### src/rtl/if_id_pkg.sv
// Shared definitions for the IF/ID elastic buffer: occupancy encodings,
// the NOP word and the {PC, Instr} entry record.
package if_id_pkg;

    localparam int          WORD_W    = 32;
    localparam logic [31:0] NOP_INSTR = 32'h0000_0000;  // sll $0,$0,0

    typedef enum logic [1:0] {
        ST_EMPTY = 2'd0,
        ST_ONE   = 2'd1,
        ST_FULL  = 2'd2
    } buf_state_e;

    typedef struct packed {
        logic [WORD_W-1:0] pc;
        logic [WORD_W-1:0] instr;
    } if_entry_t;

endpackage

### src/rtl/if_id_buffer_sat_counter.sv
// Saturating event counter with synchronous clear; sticks at all-ones.
module sat_counter #(
    parameter int W = 32
) (
    input  logic         Clk,
    input  logic         Rst,
    input  logic         Inc_i,
    output logic [W-1:0] Cnt_o
);

    logic [W-1:0] cnt_q;

    // Count qualifying cycles, holding once the top value is reached.
    always_ff @(posedge Clk) begin
        if (Rst)
            cnt_q <= '0;
        else if (Inc_i && (cnt_q != {W{1'b1}}))
            cnt_q <= cnt_q + 1'b1;
    end

    assign Cnt_o = cnt_q;

endmodule

### src/rtl/if_id_buffer.sv
// IF/ID elastic 2-entry buffer: head register plus one skid register so a
// single cycle of ID back-pressure never drops a fetched instruction.
// Optional performance counters are built when IF_ID_PERF_EN is defined.
module if_id_buffer
    import if_id_pkg::*;
#(
    parameter int               WIDTH    = WORD_W,
    parameter logic [WIDTH-1:0] NOP_WORD = WIDTH'(NOP_INSTR)
) (
    input  logic             Clk,
    input  logic             Rst,
    input  logic             InValid,
    output logic             InReady,
    input  logic [WIDTH-1:0] InPC,
    input  logic [WIDTH-1:0] InInstr,
    input  logic             Flush,
    output logic             OutValid,
    input  logic             OutReady,
    output logic [WIDTH-1:0] OutPC,
    output logic [WIDTH-1:0] OutInstr
`ifdef IF_ID_PERF_EN
    ,
    output logic [31:0]      StallCnt,
    output logic [31:0]      FlushCnt,
    output logic [31:0]      BubbleCnt
`endif
);

    typedef struct packed {
        logic [WIDTH-1:0] pc;
        logic [WIDTH-1:0] instr;
    } entry_t;

    buf_state_e state_q, state_d;
    entry_t     h_q, h_d;
    entry_t     s_q, s_d;
    entry_t     in_entry;
    logic       push, pop;

    // Handshake flags depend only on registered state, so OutReady never
    // reaches InReady combinationally.
    assign InReady  = (state_q != ST_FULL);
    assign OutValid = (state_q != ST_EMPTY);
    assign OutPC    = OutValid ? h_q.pc    : '0;
    assign OutInstr = OutValid ? h_q.instr : NOP_WORD;

    assign push     = InValid  & InReady;
    assign pop      = OutValid & OutReady;
    assign in_entry = '{pc: InPC, instr: InInstr};

    // Next occupancy and data; flush overrides everything except reset.
    always_comb begin
        state_d = state_q;
        h_d     = h_q;
        s_d     = s_q;
        case (state_q)
            ST_EMPTY: begin
                if (push) begin
                    h_d     = in_entry;
                    state_d = ST_ONE;
                end
            end
            ST_ONE: begin
                if (push && pop) begin
                    h_d = in_entry;
                end else if (push) begin
                    s_d     = in_entry;
                    state_d = ST_FULL;
                end else if (pop) begin
                    state_d = ST_EMPTY;
                end
            end
            ST_FULL: begin
                if (pop) begin
                    h_d     = s_q;
                    state_d = ST_ONE;
                end
            end
            default: state_d = ST_EMPTY;
        endcase
        // Stale H/S contents are harmless: outputs are masked by OutValid.
        if (Flush)
            state_d = ST_EMPTY;
    end

    // Occupancy and entry registers; reset clears data as well.
    always_ff @(posedge Clk) begin
        if (Rst) begin
            state_q <= ST_EMPTY;
            h_q     <= '0;
            s_q     <= '0;
        end else begin
            state_q <= state_d;
            h_q     <= h_d;
            s_q     <= s_d;
        end
    end

`ifdef IF_ID_PERF_EN
    sat_counter #(.W(32)) u_stall_cnt (
        .Clk   (Clk),
        .Rst   (Rst),
        .Inc_i (InValid & ~InReady),
        .Cnt_o (StallCnt)
    );

    sat_counter #(.W(32)) u_flush_cnt (
        .Clk   (Clk),
        .Rst   (Rst),
        .Inc_i (Flush & (state_q != ST_EMPTY)),
        .Cnt_o (FlushCnt)
    );

    sat_counter #(.W(32)) u_bubble_cnt (
        .Clk   (Clk),
        .Rst   (Rst),
        .Inc_i (~OutValid),
        .Cnt_o (BubbleCnt)
    );
`endif

endmodule

### config.mk
export PLATFORM = ihp-sg13g2
export DESIGN_NAME = if_id_buffer
export DESIGN_NICKNAME = d
export VERILOG_FILES = /design/src/rtl/if_id_pkg.sv /design/src/rtl/if_id_buffer_sat_counter.sv /design/src/rtl/if_id_buffer.sv
export SDC_FILE = /design/constraint.sdc
export NUM_CORES = 1
export LEC_CHECK = 0
export BUFFER_PORTS_ARGS = -buffer_cell sg13g2_buf_1
export CORE_UTILIZATION = 26
export DETAILED_ROUTE_END_ITERATION = 7
export MAX_ROUTING_LAYER = Metal4
export PLACE_DENSITY_LB_ADDON = 0.05
export SLEW_MARGIN = 10
export SYNTH_ARGS = -nofsm -noshare
export SYNTH_HDL_FRONTEND = slang
export SYNTH_SLANG_ARGS = --single-unit
### constraint.sdc
create_clock -name Clk -period 1.6 [get_ports Clk]
set_input_delay 0.16 -clock Clk [delete_from_list [all_inputs] [get_ports Clk]]
set_output_delay 0.16 -clock Clk [all_outputs]
set_load 0.02 [all_outputs]
==> flow_metrics.tcl, run 1 <==
set metrics [dict create \
    fin_skew_ps 21.7 \
    wl_um 28000 \
    hold_class "input pin to register" \
    finalCritPeriodShare_pct 91.3 \
    synth_most_common_cell "nand2_1" \
    ir_drop_v 0.0120 \
    grt_pass1_wl_um 42900 \
    routed_via_density 4.94 \
    metal2_usage_pct 13.5 \
    ys_warn_count 1 \
    critPathArrivalTime_ps 1300 \
    gr-total-overflow 0 \
    seqPwrFrac_pct 48.3 \
    synth_area_sq_um 13200 \
    drv_fanout 1 \
    slew_violations 0 \
    grtUsagemetal4_pct 0 \
    antenna_found_initial 0 \
    fin_crit_ps 1460 \
    max-clock-path-buffers 3 \
    cts_setup_buffers 0 \
    internal_power_w 0.00797 \
    violations "fanout limit" \
    end_kind "primary output" \
    grt_pass1_vias 6363 \
    grt.busiest_layer "Metal2" \
    synth_top_area_share_pct 48.1 \
    vias 5629 \
    tritoncts "built" \
    timing.rr.start "state_q[1]" \
    place_congestion 0.622 \
    yosys_most_used_dff "dfrbpq_1" \
    setup_viol 0 \
    wl_per_cell_um 24.5 \
    combPwrFrac_pct 8.2 \
    crit_end "OutPC[8]" \
    maxCapViolCount 0 \
    r2r_end "h_q[30]" \
    ys_ff_latch 130 \
    ys_types 22 \
    layout.nets 1209 \
    pwr-share-clk_pct 43.5 \
    yosys-top-cells-count "nand2_1, dfrbpq_1, a21oi_1, and2_1, mux2_1" \
    clock_sinks 130 \
    drt_iter0_drc 177 \
    maxClockFrequency_mhz 685 \
    row_count 59 \
    root_buffer "buf_8" \
    wl_metal2_um 15000 \
    dr_wl_metal4_um 166 \
    critPathMaxFanout 8 \
    coreArea_sq_um 50200 \
    path_class "register to primary output" \
    grt_max_degree 17 \
    hold_start "InValid" \
    nFillCells 3294 \
    worst_r2r_path_depth 7 \
    maxSlewHeadroom_pct 89.6 \
    die-area_sq_um 67900 \
    start_util_pct 26.4 \
    diodes 0 \
    grtUsagemetal3_pct 9.14 \
    grt_use_total_pct 7.67 \
    finalHoldViolCount 0 \
    die_y_um 261 \
    worst-r2r-setup-slack_ps 250 \
    p_switching_w 0.00168 \
    synthCells 722 \
    fin_area_sq_um 17600 \
    syn_to_final_growth_pct 32.8 \
    wl_metal3_um 12800 \
    htree_num_levels 5 \
    dpl_cell_area_sq_um 15000 \
    status "finished with violations" \
    startpoint_type "register" \
    switching_share_pct 17.4 \
    cts.clk_slew.worst_paths_ps 20 \
    drive_above_1_share_pct 21.4 \
    power_density_nw_per_um2 549 \
    dr.pass1.iters 4 \
    synth.top_cells.by_area "dfrbpq_1, mux2_1, nor3_2" \
    leakagePower_nw 2140 \
    avgSynthCellArea_sq_um 18.3 \
    tap_cells 0 \
    crit_start "state_q[1]" \
    yosysTopAreaCell "dfrbpq_1" \
    worstMarginPinSlew_ps 261 \
    ios 135 \
    required_ps 1440 \
    die_x_um 261 \
    antenna_left 0 \
    clock_latency_ps 380 \
    dp_hpwl_um 21500 \
    cts_made_buffers 49 \
    io_buffers 134 \
    drc 0 \
    synth_seq_area_share_pct 48.1 \
    fin_util_pct 35.0 \
]
## kinds of logic (layout without fill, tap and decap cells)
kind of cell,count (synthesis),in the layout,share of synthesized area (%)
AO/OA/AOI/OAI,67,67,4.61
buffers and inverters,61,350,7.47
flip-flops,130,130,48.1
multiplexers,65,65,8.91
other,1,130,0.0548
AND/OR/NAND/NOR,398,398,30.8
## how the worst min path moves through the flow
stage | end | cells after the start | slack [ps]
final | state_q[0] | 4 | 100
after global placement | s_q[36] | 2 | 290
after global routing | state_q[0] | 4 | 90
after floorplan | state_q[1] | 1 | 220
after detailed placement | h_q[60] | 2 | 290
after CTS | s_q[0] | 3 | 6
## metrics by stage
step / power (W) / cells / setup WS, ps / TNS (ps) / hold slack [ps]
after global placement: 0.00541 / 1022 / 275 / 0 / 285
after detailed placement: 0.00541 / 1022 / 224 / 0 / 290
after floorplan: 0.00527 / 851 / 579 / 0 / 219
final: 0.00965 / 1140 / 139 / 0 / 98.7
after global routing: 0.0100 / 1140 / -5.15 / -5.15 / 89.0
after CTS: 0.00978 / 1139 / 36.1 / 0 / 6.45
## placed cells by master, fill, tap and decap left out, types with 21 or more instances in the layout
| master | Yosys | layout |
|---|---|---|
| buf_1 | 22 | 200 |
| nor2_1 | 21 | 21 |
| buf_2 | 19 | 26 |
| and2_1 | 65 | 65 |
| dfrbpq_1 | 130 | 130 |
| nand2_1 | 131 | 131 |
| tiehi | 1 | 130 |
| nor2b_2 | 56 | 56 |
| a21oi_1 | 65 | 65 |
| nor3_2 | 64 | 64 |
| nor2_2 | 44 | 44 |
| dlygate4sd3_1 | 0 | 67 |
| mux2_1 | 65 | 65 |
| buf_8 | 4 | 35 |
## flip-flops by register name, indices dropped and copies added, names as in the netlist
register,count
s_q,64
state_q,2
h_q,64
## layout make-up
class	count	area (sq um)	share of cell area, %
tie cells	130	943	5.37
clock buffers	49	1500	8.56
inverters	1	5.44	0.0310
repair buffers	298	2870	16.3
flip-flops and latches	130	6370	36.2
multi-input cells	530	5870	33.4
clock inverters	2	10.9	0.0619
## timing repair
action,4_1_cts,5_1_grt
gates resized for setup,2,3
hold endpoints to repair,65,1
setup endpoints to repair,21,19
pin swaps,0,1
hold buffers,66,1
## critical path, cell delays in order, from the launching register on
cell and delay (ps):
dfrbpq_1 230, or2_1 130, buf_4 120, buf_2 120
buf_2 110, and2_1 100, buf_1 120
## power by group through the flow
stage / clock network [W] / logic [W] / registers (W)
finish: 0.00420 / 0.000787 / 0.00467
global route: 0.00449 / 0.000876 / 0.00468
CTS: 0.00430 / 0.000801 / 0.00467
detailed placement: 0 / 0.000700 / 0.00471
global placement: 0 / 0.000701 / 0.00471
floorplan: 0 / 0.000598 / 0.00467
## layer usage
| metal | vias to the layer above | part of all wire, % |
|---|---|---|
| Metal2 | 2439 | 54 |
| Metal5 | - | 0 |
| Metal3 | 20 | 46 |
| Metal4 | 0 | 0.59 |
| Metal1 | 3170 | - |
Note: power is estimated with default switching activity, not from simulation.
==> run 2, diff against run 1 <==
Settings changed: CORE_UTILIZATION 26 to 62.
==> run 2 against run 1 <==
The flow still finishes with violations (fanout limit). Die area fell by 52%. Critical path depth fell by 1. Via count rose by 2.8%. Final area fell by 0.74%. Global-route usage rose by 7.0 points. Sequential power barely moved. Fmax rose by 0.40%. First-iteration DRC count rose by 55%. Hold slack got worse by 86 ps. Cell count fell by 1.1%. Clock power fell by 1%. Largest cell class unchanged. Highest routed layer unchanged.
==> flow_metrics.tcl, run 2 (same netlist as run 1, synthesis figures left out) <==
set metrics [dict create \
    tns_ps 0 \
    grt_use_total_pct 14.7 \
    fin_hold_ws_ps 12.9 \
    syn_to_final_growth_pct 31.8 \
    setup_ws_ps 145 \
    vias 5786 \
    final_common_cell "buf_1" \
    combPwrFrac_pct 8.1 \
    nFillCells 766 \
    place_congestion 0.648 \
    violations "fanout limit" \
    dr.pass1.iters 4 \
    cts_made_buffers 49 \
    ir_drop_v 0.00730 \
    grt_max_degree 17 \
    critPathMaxFanout 8 \
    drt_iter0_drc 275 \
    fin_crit_ps 1450 \
    worstMarginPinSlew_ps 246 \
    clock_sinks 130 \
    hold_class "input pin to register" \
    crit_slowest_cell "dfrbpq_1" \
    coreArea_sq_um 20900 \
    placed_cells 1017 \
    end_kind "primary output" \
    cp_slowest_stage_delay_ps 240 \
    dp_hpwl_um 18700 \
    clock_latency_ps 360 \
    worst_r2r_path_depth 7 \
    routed_via_density 5.13 \
    leakagePower_nw 360 \
    slew_violations 0 \
    multi_input_area_sq_um 5880 \
    htree_num_levels 5 \
    power_density_nw_per_um2 550 \
    largestRegisters "h_q: 64 flops, s_q: 64 flops, state_q: 2 flops" \
    finalHoldViolCount 0 \
    maxCapViolCount 0 \
    grt_pass1_wl_um 41400 \
    drive_above_1_share_pct 20.7 \
    wl_um 25100 \
    internal_power_w 0.00795 \
    antenna_left 0 \
    max-clock-path-buffers 3 \
    start_util_pct 63.4 \
    root_buffer "buf_8" \
    fin_skew_ps 7.38 \
    row_count 38 \
    pwr-share-clk_pct 43.3 \
    startpoint_type "register" \
    hold_depth 3 \
    grt_pass1_vias 6306 \
    tritoncts "built" \
    crit_path_frequent_cell "buf_1" \
    rsz0062_at_grt "no" \
    cts.clk_slew.worst_paths_ps 30 \
    drv_fanout 1 \
    maxClockFrequency_mhz 687 \
    path_class "register to primary output" \
    die-area_sq_um 32800 \
    critPathArrivalTime_ps 1290 \
    wl_per_cell_um 22.3 \
    dpl_cell_area_sq_um 15000 \
    finalCritPeriodShare_pct 90.9 \
    layout_common_cells "buf_1, nand2_1, dfrbpq_1, tiehi" \
    tap_cells 0 \
    regArea_sq_um 6370 \
    diodes 0 \
    die_x_um 181 \
    p_switching_w 0.00165 \
    seqPwrFrac_pct 48.6 \
    die_y_um 181 \
    gr-total-overflow 0 \
    layout.nets 1197 \
    ios 135 \
    io_buffers 134 \
    antenna_found_initial 0 \
    switching_share_pct 17.2 \
    status "finished with violations" \
    drc 0 \
    crit_chain "or2_2 > buf_8 > buf_1 > and2_1 > buf_1" \
    dp_slack_ps 264 \
    fin_area_sq_um 17400 \
    maxSlewHeadroom_pct 90.2 \
    required_ps 1440 \
    setup_viol 0 \
    fin_cells 1128 \
]
-- run 2: cell count changes in the layout (fill, tap and decap cells not counted), sizes merged --
cell / delta
dlygate4sd3: -8
buf: -4
-- run 2: worst max-delay path: cells and delay by family, from the launching register on --
family                 cells  cell delay, ps
buffers and inverters      3             400
flip-flops                 1             240
AND/OR/NAND/NOR            2             300
-- run 2: layout make-up --
| type | count | area share (%) |
|---|---|---|
| flip-flops and latches | 130 | 36.5 |
| multi-input cells | 530 | 33.7 |
| repair buffers | 286 | 15.7 |
| clock buffers | 49 | 8.62 |
| tie cells | 130 | 5.41 |
| clock inverters | 2 | 0.0624 |
| inverters | 1 | 0.0312 |
-- run 2: routing by layer --
layer / GRT usage [%] / wire [um] / part of all wire [%] / vias up
Metal1: - / - / - / 3139
Metal2: 28.4 / 14700 / 58 / 2587
Metal3: 15.2 / 10200 / 40 / 60
Metal4: 0.327 / 340 / 1.4 / 0
Metal5: - / 0 / 0 / -
-- run 2: path summary, 6_finish.rpt --
kind	startpoint	end	slack [ps]
worst max-delay path	state_q[1]	OutInstr[25]	150
worst min-delay path	InPC[9]	s_q[41]	10
worst max register to register	state_q[1]	h_q[23]	220
worst min register to register	h_q[57]	h_q[57]	290
-- run 2: per-stage QoR --
step	total power [W]	utilization [%]
floorplan	0.00527	-
global placement	0.00535	71.6
detailed placement	0.00537	71.6
CTS	0.00962	83.4
global route	0.00990	83.5
finish	0.00960	83.5
-- run 2: power groups by stage --
stage | clock network (W) | logic [W] | registers (W)
final | 0.00416 | 0.000779 | 0.00466
after global routing | 0.00437 | 0.000852 | 0.00468
after CTS | 0.00419 | 0.000768 | 0.00467
after detailed placement | 0 | 0.000676 | 0.00470
after global placement | 0 | 0.000654 | 0.00469
after floorplan | 0 | 0.000598 | 0.00467
-- run 2: repair_timing --
action	CTS	global route
hold buffers	59	0
endpoints found under the setup margin	7	8
hold endpoints to repair	59	0
setup buffers	0	1
resized for setup	1	1
pin swaps	0	1
==> run 3, diff against run 2 <==
Settings changed: HOLD_SLACK_MARGIN set to 0.06, SLEW_MARGIN 10 to 5.
==> run 3 against run 2 <==
The flow still finishes with violations (fanout limit). Non-clock buffer count rose by 9. Largest cell class unchanged. Critical path depth did not move. Highest routed layer unchanged. Utilization grew 0.64 points. Clock-buffer cell count unchanged. Global-route usage is 0.25 points higher. Clock skew about the same. Clock power hardly changed. Sequential power about the same. Largest power group unchanged.
==> flow_metrics.tcl, run 3 (same netlist as run 1, synthesis figures left out) <==
set metrics [dict create \
    status "finished with violations" \
    violations "fanout limit" \
    ir_drop_v 0.00730 \
    ios 135 \
    dr_wl_metal4_um 417 \
    critPathArrivalTime_ps 1310 \
    slew_violations 0 \
    grt_pass1_vias 6336 \
    finalHoldViolCount 0 \
    switching_share_pct 17.2 \
    antenna_left 0 \
    maxClockFrequency_mhz 683 \
    leakagePower_nw 355 \
    routed_via_density 5.12 \
    dpl_cell_area_sq_um 15000 \
    drc 0 \
    worstMarginPinSlew_ps 246 \
    pwr-share-clk_pct 43.2 \
    gr-total-overflow 0 \
    layout.nets 1206 \
    crit_slowest_cell "dfrbpq_1" \
    wl_per_cell_um 22.6 \
    fin_skew_ps 7.65 \
    fin_area_sq_um 17600 \
    required_ps 1440 \
    syn_to_final_growth_pct 32.8 \
    root_buffer "buf_8" \
    clock_sinks 130 \
    wl_metal2_um 15100 \
    vias 5822 \
    cp_top_family "buffers and inverters" \
    p_switching_w 0.00165 \
    fin_crit_ps 1470 \
    layout_common_cells "buf_1, nand2_1, dfrbpq_1, tiehi, dlygate4sd3_1" \
    setup_viol 0 \
    tritoncts "built" \
    cp_slowest_stage_delay_ps 240 \
    max-clock-path-buffers 3 \
    grt_use_total_pct 14.9 \
    seqPwrFrac_pct 48.5 \
    start_util_pct 63.4 \
    crit_path_frequent_cell "buf_1" \
    dr.pass1.iters 4 \
    nFillCells 750 \
    path_class "register to primary output" \
    cts_made_buffers 49 \
    hold_class "input pin to register" \
    final_common_cell "buf_1" \
    rsz0062_at_grt "no" \
    cts.clk_slew.worst_paths_ps 20 \
    place_congestion 0.648 \
    drv_fanout 1 \
    maxSlewHeadroom_pct 90.2 \
    htree_num_levels 5 \
    internal_power_w 0.00796 \
    finalCritPeriodShare_pct 91.6 \
    crit_chain "or2_2 > buf_8 > buf_1 > and2_1 > buf_1" \
    dp_hpwl_um 18700 \
    path_buf_inv 3 \
    die_x_um 181 \
    power_density_nw_per_um2 547 \
    antenna_found_initial 0 \
    combPwrFrac_pct 8.3 \
    startpoint_type "register" \
    io_buffers 134 \
    row_count 38 \
    grt_pass1_wl_um 41900 \
    critPathMaxFanout 8 \
    die-area_sq_um 32800 \
    dr.max_layer_used "Metal4" \
    tap_cells 0 \
    end_kind "primary output" \
    diodes 0 \
    largestRegisters "h_q: 64 flops, s_q: 64 flops, state_q: 2 flops" \
    wl_metal3_um 10100 \
    p_total_w 0.00961 \
    drt_iter0_drc 264 \
    clock_latency_ps 360 \
    drive_above_1_share_pct 20.6 \
    grt_max_degree 17 \
    maxCapViolCount 0 \
    die_y_um 181 \
    wl_um 25700 \
    tns_ps 0 \
    coreArea_sq_um 20900 \
]
run 3: repair_timing:
item / CTS / global route
endpoints found under the hold margin: 66 / 0
setup buffers: 0 / 3
setup endpoints to repair: 7 / 8
gates resized for setup: 1 / 1
pin swaps: 0 / 1
hold buffers: 66 / 0
run 3: power groups by stage:
stage	clock network, W	logic, W	registers, W
5_1_grt	0.00437	0.000867	0.00468
2_1_floorplan	0	0.000598	0.00467
3_5_place_dp	0	0.000676	0.00470
4_1_cts	0.00419	0.000778	0.00467
6_report	0.00416	0.000794	0.00467
3_3_place_gp	0	0.000654	0.00469
run 3: through the flow:
| step | hold WS, ps | utilization, % | instances | setup WS (ps) |
|---|---|---|---|---|
| 2_1_floorplan | 219 | - | 851 | 579 |
| 3_3_place_gp | 284 | 71.6 | 1017 | 293 |
| 3_5_place_dp | 289 | 71.6 | 1017 | 264 |
| 4_1_cts | 98.3 | 84.0 | 1134 | 50.5 |
| 5_1_grt | 128 | 84.1 | 1137 | 16.0 |
| 6_report | 121 | 84.1 | 1137 | 135 |
run 3: worst paths after layout:
check,cells past startpoint,slack (ps),start,endpoint
worst max-delay path,5,130,state_q[1],OutInstr[29]
worst min-delay path,4,120,InValid,state_q[0]
worst min register to register,2,290,h_q[57],h_q[57]
worst max register to register,7,210,state_q[1],h_q[63]
run 3: final cells by class:
cell class | count | area (sq um) | area share [%]
flip-flops and latches | 130 | 6370 | 36.2
multi-input cells | 530 | 5880 | 33.4
repair buffers | 295 | 2870 | 16.3
clock buffers | 49 | 1500 | 8.56
tie cells | 130 | 943 | 5.37
clock inverters | 2 | 10.9 | 0.0619
inverters | 1 | 5.44 | 0.0310
run 3: tightest hold or removal path, delay by kind of cell:
family / cells / cell delay, ps
AND/OR/NAND/NOR: 1 / 50
buffers and inverters: 1 / 100
AO/OA/AOI/OAI: 2 / 150
run 3: routing by layer:
| metal | global-route usage [%] | vias to the layer above |
|---|---|---|
| Metal5 | - | - |
| Metal4 | 0.354 | 0 |
| Metal3 | 15.2 | 73 |
| Metal2 | 29.2 | 2594 |
| Metal1 | - | 3155 |
